**config.mk**
```make
export PLATFORM = asap7
export DESIGN_NAME = regfile_read_arbiter_flat
export DESIGN_NICKNAME = d
export VERILOG_FILES = /design/src/rtl/regfile_arb_pkg.sv /design/src/rtl/regfile_read_arbiter_if.sv /design/src/rtl/rr_priority_picker.sv /design/src/rtl/regfile_read_arbiter.sv /design/src/flat_wrapper.sv
export SDC_FILE = /design/constraint.sdc
export NUM_CORES = 1
export LEC_CHECK = 0
export BUFFER_PORTS_ARGS = -buffer_cell BUFx3_ASAP7_75t_R
export CAP_MARGIN = 20
export CORE_ASPECT_RATIO = 0.75
export CORE_UTILIZATION = 51
export CORNER = BC
export CTS_BUF_LIST = BUFx4_ASAP7_75t_R
export CTS_CLUSTER_SIZE = 10
export DETAILED_ROUTE_END_ITERATION = 12
export PLACE_DENSITY = 0.81
export SLEW_MARGIN = 0
export SYNTH_ARGS = -nofsm -noshare
export SYNTH_HDL_FRONTEND = slang
export SYNTH_SLANG_ARGS = --single-unit
export TNS_END_PERCENT = 5
```
**constraint.sdc**
```tcl
# times in ps, capacitances in fF
create_clock -name clk -period 220 [get_ports clk]
set_clock_uncertainty 20 [all_clocks]
set_input_delay 0 -clock clk [delete_from_list [all_inputs] [get_ports clk]]
set_output_delay 0 -clock clk [all_outputs]
set_load 1 [all_outputs]
```
**src/rtl/regfile_arb_pkg.sv**
```systemverilog
// Shared types and default sizes for the register-file read arbiter.
// Holds the two-state FSM encoding, default widths and a pointer-width helper.
package regfile_arb_pkg;

    localparam int REGFILE_ADDR_W  = 5;
    localparam int REGFILE_DATA_W  = 32;
    localparam int REGFILE_NUM_REQ = 4;

    typedef enum logic [0:0] {
        IDLE   = 1'b0,
        SETTLE = 1'b1
    } arb_state_e;

    // Plain-vector copies of the enum values so the FSM register can stay a logic vector.
    localparam logic [0:0] ST_IDLE   = IDLE;
    localparam logic [0:0] ST_SETTLE = SETTLE;

    // Width of a requester index; at least one bit even for degenerate counts.
    function automatic int ptr_width(input int n);
        if (n > 1) begin
            return $clog2(n);
        end else begin
            return 1;
        end
    endfunction

endpackage

```
**src/rtl/regfile_read_arbiter_if.sv**
```systemverilog
// Request/response bundle between the requesters and the register-file read arbiter.
// master: a requester-side driver; slave: the arbiter.
interface regfile_read_arbiter_if
    import regfile_arb_pkg::*;
#(
    parameter int NUM_REQ = REGFILE_NUM_REQ,
    parameter int ADDR_W  = REGFILE_ADDR_W,
    parameter int DATA_W  = REGFILE_DATA_W
);

    logic [NUM_REQ-1:0]        req_valid;
    logic [NUM_REQ*ADDR_W-1:0] req_addr;
    logic [NUM_REQ-1:0]        req_ready;
    logic [NUM_REQ-1:0]        rsp_valid;
    logic [DATA_W-1:0]         rsp_data;

    modport master (
        output req_valid,
        output req_addr,
        input  req_ready,
        input  rsp_valid,
        input  rsp_data
    );

    modport slave (
        input  req_valid,
        input  req_addr,
        output req_ready,
        output rsp_valid,
        output rsp_data
    );

endinterface

```
**src/rtl/rr_priority_picker.sv**
```systemverilog
// Combinational round-robin picker: finds the first set request bit searching
// upward from rr_ptr+1, wrapping modulo NUM_REQ.
module rr_priority_picker #(
    parameter int NUM_REQ = 4,
    parameter int PTR_W   = 2
) (
    input  logic [NUM_REQ-1:0] req,
    input  logic [PTR_W-1:0]   rr_ptr,
    output logic [NUM_REQ-1:0] grant,
    output logic [PTR_W-1:0]   grant_idx,
    output logic               any
);

    // One extra bit holds rr_ptr + 1 + k before the modulo fold (max 2*NUM_REQ-1).
    localparam int SUM_W = PTR_W + 1;

    logic [SUM_W-1:0] cand_sum_s;
    logic [PTR_W-1:0] cand_s;

    // Walk candidates in rotation order and latch onto the first requesting one.
    always_comb begin
        grant      = {NUM_REQ{1'b0}};
        grant_idx  = {PTR_W{1'b0}};
        any        = 1'b0;
        cand_sum_s = {SUM_W{1'b0}};
        cand_s     = {PTR_W{1'b0}};
        for (int k = 0; k < NUM_REQ; k++) begin
            cand_sum_s = {1'b0, rr_ptr} + SUM_W'(1) + SUM_W'(k);
            if (cand_sum_s >= SUM_W'(NUM_REQ)) begin
                cand_sum_s = cand_sum_s - SUM_W'(NUM_REQ);
            end else begin
                cand_sum_s = cand_sum_s;
            end
            cand_s = cand_sum_s[PTR_W-1:0];
            if (!any && req[cand_s]) begin
                any           = 1'b1;
                grant_idx     = cand_s;
                grant[cand_s] = 1'b1;
            end else begin
                any = any;
            end
        end
    end

endmodule

```
**src/rtl/regfile_read_arbiter.sv**
```systemverilog
// Round-robin arbiter sharing one register-file read mux between NUM_REQ requesters.
// A grant registers the mux select, waits one settle cycle, then captures the mux
// output and returns it with a one-hot tag naming the requester.
// Optional feature: define REGFILE_ARB_ZERO_BYPASS_EN to answer address-0 reads
// with zero on the accept edge, skipping the settle cycle and leaving mux_sel alone.
module regfile_read_arbiter
    import regfile_arb_pkg::*;
#(
    parameter int NUM_REQ = REGFILE_NUM_REQ,
    parameter int ADDR_W  = REGFILE_ADDR_W,
    parameter int DATA_W  = REGFILE_DATA_W
) (
    input  logic                   clk,
    input  logic                   rst_n,
    regfile_read_arbiter_if.slave  bus,
    output logic [ADDR_W-1:0]      mux_sel,
    input  logic [DATA_W-1:0]      mux_y,
    output logic                   busy
);

    localparam int PTR_W = ptr_width(NUM_REQ);

    logic [0:0]         state_q,     state_d;
    logic [PTR_W-1:0]   rr_ptr_q,    rr_ptr_d;
    logic [PTR_W-1:0]   id_q,        id_d;
    logic [ADDR_W-1:0]  mux_sel_q,   mux_sel_d;
    logic [NUM_REQ-1:0] rsp_valid_q, rsp_valid_d;
    logic [DATA_W-1:0]  rsp_data_q,  rsp_data_d;

    logic [NUM_REQ-1:0] grant_s;
    logic [PTR_W-1:0]   win_idx_s;
    logic               any_s;
    logic [ADDR_W-1:0]  win_addr_s;

    // Turn a requester index into its one-hot response tag.
    function automatic logic [NUM_REQ-1:0] idx_to_onehot(input logic [PTR_W-1:0] idx);
        logic [NUM_REQ-1:0] oh;
        oh = {NUM_REQ{1'b0}};
        for (int i = 0; i < NUM_REQ; i++) begin
            if (idx == PTR_W'(i)) begin
                oh[i] = 1'b1;
            end else begin
                oh[i] = 1'b0;
            end
        end
        return oh;
    endfunction

    rr_priority_picker #(
        .NUM_REQ (NUM_REQ),
        .PTR_W   (PTR_W)
    ) u_picker (
        .req       (bus.req_valid),
        .rr_ptr    (rr_ptr_q),
        .grant     (grant_s),
        .grant_idx (win_idx_s),
        .any       (any_s)
    );

    // Pull the winning requester's address out of the packed address bus.
    always_comb begin
        win_addr_s = {ADDR_W{1'b0}};
        for (int i = 0; i < NUM_REQ; i++) begin
            if (win_idx_s == PTR_W'(i)) begin
                win_addr_s = bus.req_addr[i*ADDR_W +: ADDR_W];
            end else begin
                win_addr_s = win_addr_s;
            end
        end
    end

    // Grant only while idle and out of reset; the settle cycle blocks all requesters.
    always_comb begin
        if (rst_n && (state_q == ST_IDLE)) begin
            bus.req_ready = grant_s;
        end else begin
            bus.req_ready = {NUM_REQ{1'b0}};
        end
    end

    // Next-state logic: accept in IDLE, capture the mux output in SETTLE.
    always_comb begin
        state_d     = state_q;
        rr_ptr_d    = rr_ptr_q;
        id_d        = id_q;
        mux_sel_d   = mux_sel_q;
        rsp_valid_d = {NUM_REQ{1'b0}};
        rsp_data_d  = rsp_data_q;
        case (state_q)
            ST_IDLE: begin
                if (any_s) begin
                    rr_ptr_d = win_idx_s;
`ifdef REGFILE_ARB_ZERO_BYPASS_EN
                    if (win_addr_s == {ADDR_W{1'b0}}) begin
                        // Register 0 reads as zero: answer now, mux untouched.
                        rsp_data_d  = {DATA_W{1'b0}};
                        rsp_valid_d = grant_s;
                        state_d     = ST_IDLE;
                    end else begin
                        mux_sel_d = win_addr_s;
                        id_d      = win_idx_s;
                        state_d   = ST_SETTLE;
                    end
`else
                    mux_sel_d = win_addr_s;
                    id_d      = win_idx_s;
                    state_d   = ST_SETTLE;
`endif
                end else begin
                    state_d = ST_IDLE;
                end
            end
            ST_SETTLE: begin
                rsp_data_d  = mux_y;
                rsp_valid_d = idx_to_onehot(id_q);
                state_d     = ST_IDLE;
            end
            default: begin
                state_d = ST_IDLE;
            end
        endcase
    end

    // State and output registers; reset drops any in-flight read.
    always_ff @(posedge clk or negedge rst_n) begin
        if (!rst_n) begin
            state_q     <= ST_IDLE;
            rr_ptr_q    <= PTR_W'(NUM_REQ - 1);
            id_q        <= {PTR_W{1'b0}};
            mux_sel_q   <= {ADDR_W{1'b0}};
            rsp_valid_q <= {NUM_REQ{1'b0}};
            rsp_data_q  <= {DATA_W{1'b0}};
        end else begin
            state_q     <= state_d;
            rr_ptr_q    <= rr_ptr_d;
            id_q        <= id_d;
            mux_sel_q   <= mux_sel_d;
            rsp_valid_q <= rsp_valid_d;
            rsp_data_q  <= rsp_data_d;
        end
    end

    assign mux_sel       = mux_sel_q;
    assign bus.rsp_valid = rsp_valid_q;
    assign bus.rsp_data  = rsp_data_q;
    assign busy          = (state_q == ST_SETTLE);

endmodule
```
**src/flat_wrapper.sv**
```systemverilog
// flat-port wrapper written by rule: the top's interface ports become plain ports
module regfile_read_arbiter_flat import regfile_arb_pkg::*;
#(
    parameter int NUM_REQ = REGFILE_NUM_REQ,
    parameter int ADDR_W  = REGFILE_ADDR_W,
    parameter int DATA_W  = REGFILE_DATA_W
)
  (clk, rst_n, mux_sel, mux_y, busy, bus_req_valid, bus_req_addr, bus_req_ready, bus_rsp_valid, bus_rsp_data);
  regfile_read_arbiter_if #(.NUM_REQ(NUM_REQ), .ADDR_W(ADDR_W), .DATA_W(DATA_W)) bus_i ();
  input  logic clk;
  input  logic rst_n;
  output logic [ADDR_W-1:0] mux_sel;
  input  logic [DATA_W-1:0] mux_y;
  output logic busy;
  input wire logic [$bits(bus_i.req_valid)-1:0] bus_req_valid;
  input wire logic [$bits(bus_i.req_addr)-1:0] bus_req_addr;
  output wire logic [$bits(bus_i.req_ready)-1:0] bus_req_ready;
  output wire logic [$bits(bus_i.rsp_valid)-1:0] bus_rsp_valid;
  output wire logic [$bits(bus_i.rsp_data)-1:0] bus_rsp_data;
  assign bus_i.req_valid = bus_req_valid;
  assign bus_i.req_addr = bus_req_addr;
  assign bus_req_ready = bus_i.req_ready;
  assign bus_rsp_valid = bus_i.rsp_valid;
  assign bus_rsp_data = bus_i.rsp_data;
  regfile_read_arbiter #(.NUM_REQ(NUM_REQ), .ADDR_W(ADDR_W), .DATA_W(DATA_W)) u_core (.clk(clk), .rst_n(rst_n), .bus(bus_i), .mux_sel(mux_sel), .mux_y(mux_y), .busy(busy));
endmodule
```
==> results of run 1 <==
kinds of logic after synthesis:
kind of cell           Yosys count
DFF                             46
other                            1
AOI/OAI and AO/OA               58
buffers and inverters           62
and+or+nand+nor                 68
metrics by stage:
stage               setup TNS (ps)  hold WS [ps]  std cells  area [um2]  utilization
detailed placement               0         -23.3        429        44.8        0.720
floorplan                        0         -45.8        280        34.8            -
global placement                 0         -23.7        429        44.8        0.720
CTS                          -16.3         -44.3        542        53.3        0.855
repair_timing:
action                                 4_1_cts
cloned                                       0
setup endpoints to repair                    4
pin swaps                                    4
hold buffers                               102
endpoints found under the hold margin       88
setup buffers                                3
gates resized for setup                      0
==> flow_summary_export.csv, run 1 <==
group,metric,value,unit
logic_synthesis,synth_comb_area_leader,"simple AND/OR/NAND/NOR gates",
floorplan,die_h,8.95,um
clock_tree,cts.sinks,46,
outcome,lastStage,"5_1_grt",
logic_synthesis,syn_inst,235,
outcome,error,"[ERROR DPL-0033] detailed placement checks failed during check placement.",
placed_design,numPortBuffers,103,
placed_design,place.gp.congestion,0.532,
logic_synthesis,seq_area_frac_synth,0.531,
clock_tree,cts-htree-levels,2,
logic_synthesis,synthArstFlopShare,1.00,
logic_synthesis,synthAdderAreaFrac,0,
logic_synthesis,ys.flop_type,"DFFASRHQNx1",
logic_synthesis,synth_xor_area_frac,0,
floorplan,ios,104,
timing,worstEndpointType,"output port",
logic_synthesis,ys_top_cells_by_count,"INVx1 (50), AND2x2 (46), DFFASRHQNx1 (46)",
outcome,status,"stopped before the end",
global_routing,grt_max_degree,46,
logic_synthesis,synth_cell_types,28,
logic_synthesis,synthTopCellsByArea,"DFFASRHQNx1 (53%), AND2x2 (12%), AO21x1 (11%), INVx1 (6.7%), AO221x1 (1.8%)",
clock_tree,cts_buffers,5,
placed_design,dp_slack,2.78,ps
logic_synthesis,ys_ff_latch,46,
placed_design,dpl.hpwl,532,um
floorplan,fp-row-count,25,
logic_synthesis,avgSynthCellArea,0.140,um2
logic_synthesis,synth_top_area_frac,0.531,
logic_synthesis,synth_compound_area_frac,0.177,
logic_synthesis,ys_warn_count,1,
clock_tree,max-clock-path-buffers,2,
clock_tree,root_buffer,"BUFx4",
floorplan,die_w,11.3,um
logic_synthesis,yosys.area_share.simple,0.189,
logic_synthesis,synth.most_common_cell,"INVx1",
logic_synthesis,synth_top_area_cell,"DFFASRHQNx1",
timing,worst_endpoint,"bus_req_ready[2]",
floorplan,initial_utilization,0.527,
logic_synthesis,netlist_area,32.9,um2
==> inputs of run 2 (changes only) <==
--- a/config.mk
+++ b/config.mk
@@ -7,13 +7,10 @@
 export LEC_CHECK = 0
 export BUFFER_PORTS_ARGS = -buffer_cell BUFx3_ASAP7_75t_R
 export CAP_MARGIN = 20
-export CORE_ASPECT_RATIO = 0.75
-export CORE_UTILIZATION = 51
+export CORE_UTILIZATION = 37
 export CORNER = BC
-export CTS_BUF_LIST = BUFx4_ASAP7_75t_R
-export CTS_CLUSTER_SIZE = 10
 export DETAILED_ROUTE_END_ITERATION = 12
-export PLACE_DENSITY = 0.81
+export PLACE_DENSITY_LB_ADDON = 0.15
 export SLEW_MARGIN = 0
 export SYNTH_ARGS = -nofsm -noshare
 export SYNTH_HDL_FRONTEND = slang
==> run 2 against run 1 <==
Net effect: area after synthesis unchanged; the flow now finishes, with violations (negative hold slack, negative setup slack); synthesized cell count unchanged.
==> flow_summary_export.csv, run 2 <==
group,metric,value,unit
logic_synthesis,ys_warn_count,1,
finish,instances_no_fill,674,
global_routing,gr-usage-all-layers,0.0754,
detailed_routing,m3_length,509,um
global_routing,grt_overflow,0,
placed_design,place.gp.congestion,0.488,
worst_setup_path,critical-path-top-delay-family,"flip-flops",
worst_setup_path,cpPeakStageDelay,55,ps
finish,final_cell_mix,"BUFx2 (220), BUFx3 (112), INVx1 (50)",
detailed_routing,routedWlPerCell,1.44,um
logic_synthesis,synth.most_common_cell,"INVx1",
floorplan,die_area,131,um2
run,cap_violations,0,
floorplan,die_h,11.4,um
worst_setup_path,cpMostUsedCell,"BUFx3",
outcome,violations,"negative hold slack, negative setup slack",
detailed_routing,drc_errors,0,
timing,layout_setup_ws,-12.0,ps
worst_setup_path,path_buf_inv,3,
detailed_routing,wirelength,969,um
timing,hold_viol,5,
worst_setup_path,required,200,ps
finish,utilization,0.723,
finish,fillers,466,
outcome,status,"complete, but fails checks",
finish,mostFrequentLayoutCell,"BUFx2",
detailed_routing,viasPerCell,5.25,
pwr,power_density,22600,mW/mm2
pwr,ir_worst_vdd,6290,uV
logic_synthesis,ys_ff_latch,46,
placed_design,place_inst,447,
detailed_routing,vias,3541,
finish,largest_reg_flops,32,
logic_synthesis,synth_cell_types,28,
floorplan,die_w,11.4,um
global_routing,grt_max_degree,38,
worst_setup_path,worstSetupPathType,"flop to output pin",
timing,worst_pin_slew,70.4,ps
clock_tree,max-clock-path-buffers,2,
logic_synthesis,ys_top_cells_by_count,"INVx1 (50), AND2x2 (46), DFFASRHQNx1 (46)",
global_routing,grt_pass1_vias,3069,
clock_tree,path_clk_slew,33,ps
logic_synthesis,synthTopCellsByArea,"DFFASRHQNx1 (53%), AND2x2 (12%), AO21x1 (11%), INVx1 (6.7%), AO221x1 (1.8%)",
timing,slew_violations,0,
finish,drive_gt1_frac,0.649,
timing,period_share,1.05,
worst_setup_path,slowest_stage,"DFFASRHQNx1",
finish,area_growth,89.8,%
floorplan,ios,104,
detailed_routing,ant_nets,0,
logic_synthesis,synth_compound_area_frac,0.177,
finish,fin_area,62.4,um2
worst_setup_path,path_cells,"BUFx3 > NAND2x1 > AO22x1 > AO221x2 > INVx1 > AND4x1 > BUFx3",
timing,maxSlewHeadroom,0.780,
placed_design,post_dp_cell_area,45.4,um2
logic_synthesis,synth_top_area_cell,"DFFASRHQNx1",
worst_setup_path,endpoint_kind,"output pin",
detailed_routing,drt-pass1-iter-count,3,
timing,post-route-min-period,232,ps
detailed_routing,drtIter0Drc,81,
clock_tree,root_buffer,"BUFx2",
clock_tree,cts_tree,"built",
logic_synthesis,avgSynthCellArea,0.140,um2
worst_setup_path,cp_max_fo,4,
timing,hold_slack,-13.7,ps
worst_hold_path,hold_path.class,"input pin to flop",
finish,nets,663,
finish,diodes,0,
timing,rsz0062_at_grt,"true",
timing,setup_viol,5,
worst_setup_path,start_kind,"flop",
clock_tree,cts-htree-levels,2,
global_routing,grt_first_pass_wirelength,1.32,mm
placed_design,numPortBuffers,103,
logic_synthesis,seq_area_frac_synth,0.531,
logic_synthesis,synth_comb_area_leader,"simple AND/OR/NAND/NOR gates",
pwr,power_leakage,0.0326,uW
placed_design,dpl.hpwl,527,um
clock_tree,cts_buffers,5,
logic_synthesis,synth_xor_area_frac,0,
worst_setup_path,arrival,212,ps
clock_tree,cts.sinks,46,
logic_synthesis,synth_top_area_frac,0.531,
logic_synthesis,synthAdderAreaFrac,0,
detailed_routing,wl_m4,74,um
logic_synthesis,syn_inst,235,
clock_tree,clkLatencyLatePin,42,ps
timing,fmax,4310,MHz
logic_synthesis,ys.flop_type,"DFFASRHQNx1",
logic_synthesis,netlist_area,32.9,um2
logic_synthesis,synthArstFlopShare,1.00,
floorplan,initial_utilization,0.381,
logic_synthesis,yosys.area_share.simple,0.189,
detailed_routing,m2Wirelength,330,um
floorplan,coreArea,86.3,um2
floorplan,fp-row-count,34,
-- run 2: cell counts after synthesis --
No cell type changed its count.
-- run 2: timing repair --
item	4_1_cts	5_1_grt
pin swaps	3	3
hold buffers	101	114
hold endpoints to repair	88	44
setup endpoints to repair	4	8
setup buffers	1	3
resized for setup	2	0
-- run 2: cells by family after synthesis --
kind of cell	count (synthesis)
simple gates	68
buf+inv	62
compound gates	58
flops	46
other cells	1
-- run 2: power breakdown --
part	switching, uW	internal, uW	leakage, uW
clock	109	69.5	0.000593
combinational	311	454	0.0268
sequential	48.3	418	0.00529
total	468	942	0.0326
-- run 2: stage by stage --
step                TNS [ps]  power (uW)  setup WS (ps)
finish                 -38.7        1410          -12.0
global route           -75.2        1460          -17.8
CTS                    -44.2        1350          -12.6
detailed placement         0        1070           5.84
global placement           0        1070           7.35
floorplan                  0         877           13.9
-- run 2: path summary, 6_finish.rpt --
check	endpoint	slack, ps	cells after the start	start
max in group asynchronous	u_core.rr_ptr_q[0]	78	8	rst_n
max	bus_req_ready[2]	-12	7	u_core.rr_ptr_q[1]
max reg2reg	u_core.mux_sel[3]	-10	8	u_core.rr_ptr_q[1]
min reg2reg	u_core.id_q[1]	25	1	u_core.id_q[1]
min	u_core.mux_sel[0]	-14	5	bus_req_addr[5]
min in group asynchronous	u_core.bus.rsp_data[18]	11	7	rst_n
-- run 2: metal layers --
metal | GRT usage | up-vias | part of all wire
M1 | - | 1424 | -
M2 | 0.157 | 1837 | 0.34
M3 | 0.156 | 223 | 0.53
M4 | 0.0261 | 57 | 0.076
M5 | 0.0302 | 0 | 0.056
M6 | 0 | 0 | 0
M7 | 0 | - | 0
-- run 2: worst register-to-register path, stage delays in order (launching register included) --
cell         delay (ps)
DFFASRHQNx1          55
BUFx3                21
NAND2x1               6
AO22x1               17
AO221x2              27
BUFx3                17
AND2x4               16
OA211x2              28
NOR2x2                8
-- run 2: area by class of cell --
cell class	count	area, um2	area share
Tie cell	46	2.01	0.0323
Multi-Input combinational cell	126	12.1	0.194
Sequential cell	46	17.4	0.280
Tap cell	68	1.98	0.0318
Timing Repair Buffer	329	25.8	0.413
Clock buffer	6	0.598	0.00959
Inverter	51	2.29	0.0367
Clock inverter	2	0.190	0.00304
Power figures use the tool's default switching activity.
==> inputs of run 3 (changes only) <==
==> constraint.sdc (replaced) <==
# times in ps, capacitances in fF
create_clock -name clk -period 292 [get_ports clk]
set_clock_uncertainty 20 [all_clocks]
set_input_delay 0 -clock clk [delete_from_list [all_inputs] [get_ports clk]]
set_output_delay 0 -clock clk [all_outputs]
set_load 1 [all_outputs]
==> run 3 against run 2 <==
Net effect: the run now ends clean; first-iteration DRC count decreased by 64%; sequential power decreased by 24%; register-to-register slack improved by 37 ps; critical endpoint is now u_core.mux_sel[3].
==> flow_summary_export.csv, run 3 (same netlist as run 2, synthesis figures left out) <==
group,metric,value,unit
worst_setup_path,start_kind,"flop",
timing,slew_violations,0,
floorplan,ios,104,
pwr,ir_worst_vdd,5030,uV
timing,maxSlewHeadroom,0.489,
detailed_routing,vias,3396,
floorplan,die_w,11.4,um
global_routing,use_m2,0.156,
detailed_routing,ant_nets,0,
worst_setup_path,required,300,ps
worst_setup_path,cp_max_fo,7,
finish,area_growth,86.3,%
detailed_routing,drt-pass1-iter-count,3,
timing,fin_tns_setup,0,ps
detailed_routing,viasPerCell,5.15,
detailed_routing,wirelength,921,um
pwr,comb_power_share,0.539,
pwr,internal_power,737,uW
floorplan,die_h,11.4,um
clock_tree,root_buffer,"BUFx2",
finish,nets,650,
worst_setup_path,r2r_cells,9,
clock_tree,cts.sinks,46,
clock_tree,cts_tree,"built",
detailed_routing,wl_m4,66,um
global_routing,grt_max_degree,47,
detailed_routing,drtIter0Drc,29,
global_routing,grtUsagem3,0.155,
finish,mostFrequentLayoutCell,"BUFx2",
detailed_routing,m3_length,479,um
timing,setup_viol,0,
clock_tree,cts-htree-levels,2,
clock_tree,cts_buffers,5,
clock_tree,postCtsSetupBuffers,0,
global_routing,grt_use_m4,0.0246,
pwr,power_leakage,0.0319,uW
global_routing,grt_overflow,0,
run,cap_violations,0,
pwr,p_switching,346,uW
detailed_routing,m2Wirelength,319,um
pwr,power_density,17700,mW/mm2
worst_setup_path,worstSetupPathType,"flop to flop",
pwr,pwr-share-clk,0.133,
placed_design,dpl.hpwl,522,um
timing,post-route-min-period,265,ps
global_routing,grt_pass1_vias,3007,
pwr,p_sw_frac,0.320,
timing,rsz0062_at_grt,"false",
global_routing,grt_first_pass_wirelength,1.32,mm
outcome,status,"finished, final reports clean",
pwr,pwr-share-seq,0.328,
timing,hold_slack,0.0955,ps
floorplan,initial_utilization,0.381,
placed_design,place.gp.congestion,0.491,
timing,hold_viol,0,
clock_tree,max-clock-path-buffers,2,
worst_hold_path,hold_path.class,"input pin to async pin",
finish,drive_gt1_frac,0.639,
floorplan,fp-row-count,34,
global_routing,top_usage_layer,"M2",
floorplan,die_area,131,um2
placed_design,numPortBuffers,103,
timing,fmax,3780,MHz
worst_setup_path,endpoint_kind,"flop",
timing,worst_pin_slew,164,ps
floorplan,coreArea,86.3,um2
clock_tree,clkLatencyLatePin,40,ps
worst_setup_path,arrival,273,ps
global_routing,gr-usage-all-layers,0.0753,
finish,largest_reg_flops,32,
clock_tree,path_clk_slew,30,ps
detailed_routing,routedWlPerCell,1.40,um
finish,diodes,0,
finish,final_cell_mix,"BUFx2 (215), BUFx3 (105), INVx1 (50)",
timing,period_share,0.907,
detailed_routing,drc_errors,0,
## run 3: worst paths after layout
| kind | from | slack [ps] | endpoint |
|---|---|---|---|
| max | u_core.rr_ptr_q[1] | 27 | u_core.mux_sel[3] |
| min | rst_n | 0.1 | u_core.bus.rsp_data[18] |
| max reg2reg | u_core.rr_ptr_q[1] | 27 | u_core.mux_sel[3] |
| min reg2reg | u_core.id_q[1] | 26 | u_core.id_q[1] |
| max in group asynchronous | rst_n | 184 | u_core.rr_ptr_q[0] |
| min in group clk | bus_req_addr[16] | 0.3 | u_core.mux_sel[1] |
## run 3: layout make-up
cell class	instances	area (um2)
Fill cell	446	25.0
Inverter	51	2.29
Tap cell	68	1.98
Tie cell	46	2.01
Timing Repair Buffer	316	24.6
Sequential cell	46	17.4
Multi-Input combinational cell	126	12.0
Clock buffer	7	0.831
## run 3: power by group through the flow
| stage | clock network, uW | logic, uW | registers (uW) |
|---|---|---|---|
| CTS | 146 | 510 | 356 |
| global placement | 0 | 436 | 362 |
| finish | 144 | 584 | 356 |
| floorplan | 0 | 311 | 350 |
| global route | 153 | 613 | 361 |
| detailed placement | 0 | 438 | 363 |
## run 3: metal layers
metal	part of all wire	up-vias
M7	0	-
M4	0.072	59
M5	0.061	0
M1	-	1397
M6	0	0
M3	0.52	190
M2	0.35	1750
## run 3: metrics by stage
step           cell area, um2  utilization  total power [uW]  instances  setup slack [ps]
3_3_place_gp             45.1        0.523               798        443              71.3
2_1_floorplan            34.8            -               660        280              85.9
4_1_cts                  53.4        0.619              1010        553              44.6
3_5_place_dp             45.1        0.523               800        443              70.1
5_1_grt                  61.2        0.710              1130        660              20.2
6_report                 61.2        0.710              1080        660              27.3
## run 3: critical path, stage by stage, from the launching register on
cell	delay, ps
DFFASRHQNx1	65
AND2x2	27
AO21x1	16
AO221x2	32
AND2x4	19
OA211x2	25
BUFx2	16
NOR2x2	7
BUFx2	12
BUFx2	12
## run 3: what timing repair did
| item | in CTS | in global routing |
|---|---|---|
| endpoints found under the hold margin | 88 | 42 |
| hold buffers | 103 | 107 |
| resized for setup | 0 | 0 |
==> inputs of run 4 (changes only) <==
--- a/config.mk
+++ b/config.mk
@@ -10,7 +10,9 @@
 export CORE_UTILIZATION = 37
 export CORNER = BC
 export DETAILED_ROUTE_END_ITERATION = 12
+export HOLD_SLACK_MARGIN = 5.0
 export PLACE_DENSITY_LB_ADDON = 0.15
+export RECOVER_POWER = 50
 export SLEW_MARGIN = 0
 export SYNTH_ARGS = -nofsm -noshare
 export SYNTH_HDL_FRONTEND = slang
==> run 4 against run 3 <==
Net effect: core utilization up 0.19 points; setup slack lost 8.0 ps; critical path depth rose by 1; clock-buffer cell count did not move; cell count increased by 1.1%; largest cell class unchanged; largest power group unchanged.
==> flow_summary_export.csv, run 4 (same netlist as run 2, synthesis figures left out) <==
group,metric,value,unit
timing,hold_viol,0,
detailed_routing,drc_errors,0,
timing,fmax,3670,MHz
pwr,ir_worst_vdd,5370,uV
worst_setup_path,endpoint_kind,"flop",
worst_setup_path,worstSetupPathType,"flop to flop",
placed_design,place.gp.congestion,0.491,
worst_setup_path,cpPeakStageDelay,65,ps
clock_tree,clkLatencyLatePin,40,ps
clock_tree,max-clock-path-buffers,2,
worst_setup_path,required,300,ps
global_routing,grt_max_degree,47,
worst_setup_path,path_cells,"INVx1 > AO21x1 > AO221x2 > BUFx2 > NOR2x1 > AO32x1 > BUFx2 > NOR2x2 > BUFx2 > BUFx2",
clock_tree,cts_tree,"built",
placed_design,numPortBuffers,103,
timing,maxSlewHeadroom,0.475,
finish,area_growth,86.8,%
clock_tree,cts-htree-levels,2,
timing,rsz0062_at_grt,"false",
timing,worst_pin_slew,168,ps
floorplan,ios,104,
timing,fin_tns_setup,0,ps
global_routing,grt_first_pass_wirelength,1.32,mm
clock_tree,cts.sinks,46,
worst_setup_path,r2r_cells,10,
worst_setup_path,arrival,281,ps
worst_setup_path,slowest_stage,"DFFASRHQNx1",
detailed_routing,vias,3437,
detailed_routing,drt-pass1-iter-count,3,
detailed_routing,drtIter0Drc,52,
outcome,status,"finished, final reports clean",
worst_hold_path,hold_path.class,"input pin to flop",
timing,post-route-min-period,273,ps
worst_setup_path,cpMostUsedCell,"BUFx2",
finish,final_cell_mix,"BUFx2 (246), BUFx3 (81), INVx1 (50)",
worst_setup_path,cp_max_fo,7,
clock_tree,path_clk_slew,29,ps
worst_setup_path,worstSetupStartpoint,"u_core.rr_ptr_q[1]",
floorplan,fp-row-count,34,
run,cap_violations,0,
floorplan,initial_utilization,0.381,
global_routing,grt_overflow,0,
detailed_routing,routedWlPerCell,1.41,um
placed_design,dp_slack,70.1,ps
finish,mostFrequentLayoutCell,"BUFx2",
clock_tree,postCtsSetupBuffers,0,
finish,drive_gt1_frac,0.643,
timing,period_share,0.934,
clock_tree,cts_buffers,5,
detailed_routing,ant_nets,0,
worst_setup_path,regToRegSetupSlack,19,ps
floorplan,die_area,131,um2
floorplan,coreArea,86.3,um2
global_routing,grt_pass1_vias,3007,
timing,slew_violations,0,
worst_setup_path,start_kind,"flop",
detailed_routing,viasPerCell,5.15,
clock_tree,root_buffer,"BUFx2",
timing,layout_setup_ws,19.3,ps
pwr,power_leakage,0.0316,uW
floorplan,die_w,11.4,um
worst_setup_path,r2r-end,"u_core.mux_sel[3]",
placed_design,dpl.hpwl,522,um
finish,nets,657,
global_routing,gr-usage-all-layers,0.0753,
detailed_routing,wirelength,941,um
finish,largest_reg_flops,32,
finish,diodes,0,
floorplan,die_h,11.4,um
worst_setup_path,endpoint,"u_core.mux_sel[3]",
worst_setup_path,r2r-start,"u_core.rr_ptr_q[1]",
pwr,power_density,17600,mW/mm2
timing,setup_viol,0,
[run 4: cell types whose count changed in the layout (fill, tap and decap cells not counted), sizes merged]
cell and change:
BUF +7
[run 4: layout make-up]
class | instances | area (um2)
fillers | 459 | 24.9
repair buffers | 323 | 24.8
flip-flops and latches | 46 | 17.4
multi-input cells | 126 | 12.0
inverters | 51 | 2.29
tie cells | 46 | 2.01
well taps | 68 | 1.98
clock buffers | 7 | 0.831
[run 4: where the power goes]
| group | leakage [uW] | total [uW] | internal, uW | switching [uW] |
|---|---|---|---|---|
| sequential | 0.00529 | 356 | 315 | 40.2 |
| clock | 0.000674 | 145 | 69.8 | 75.0 |
| combinational | 0.0257 | 580 | 347 | 234 |
[run 4: repair_timing]
item | in CTS | in global routing
hold endpoints to repair | 88 | 42
gates resized for setup | 0 | 0
setup endpoints to repair | 0 | 0
hold buffers | 103 | 114
[run 4: worst min path at each step]
stage | slack [ps] | end | startpoint | depth (start not counted)
3_5_place_dp | -7 | u_core.bus.rsp_data[29] | mux_y[29] | 2
6_report | 2 | u_core.mux_sel[3] | bus_req_addr[13] | 7
3_3_place_gp | -7 | u_core.bus.rsp_data[30] | mux_y[30] | 2
4_1_cts | -38 | u_core.mux_sel[0] | bus_req_addr[5] | 3
2_1_floorplan | -46 | u_core.rr_ptr_q[0] | rst_n | 0
5_1_grt | 0.6 | u_core.mux_sel[3] | bus_req_addr[13] | 7
[run 4: per-layer routing]
metal,part of all wire,GRT usage,up-vias,routed length [um]
M7,0,0,-,0
M6,0,0,0,0
M5,0.058,0.0333,0,55
M4,0.075,0.0246,59,71
M3,0.52,0.155,214,493
M2,0.34,0.156,1753,320
M1,-,-,1411,-
[run 4: worst max-delay path, delay by kind of cell (launching register included)]
family,cells,cell delay [ps]
buf+inv,5,79
simple gates,2,26
flops,1,65
compound gates,3,70
[run 4: stage by stage]
stage	cell area (um2)	total power [uW]	hold WS, ps	util	cells
after floorplan	34.8	660	-45.8	-	280
after global placement	45.1	798	-6.94	0.523	443
after detailed placement	45.1	800	-6.89	0.523	443
after CTS	53.4	1010	-37.6	0.619	553
after global routing	61.4	1120	0.641	0.712	667
final	61.4	1080	2.27	0.712	667
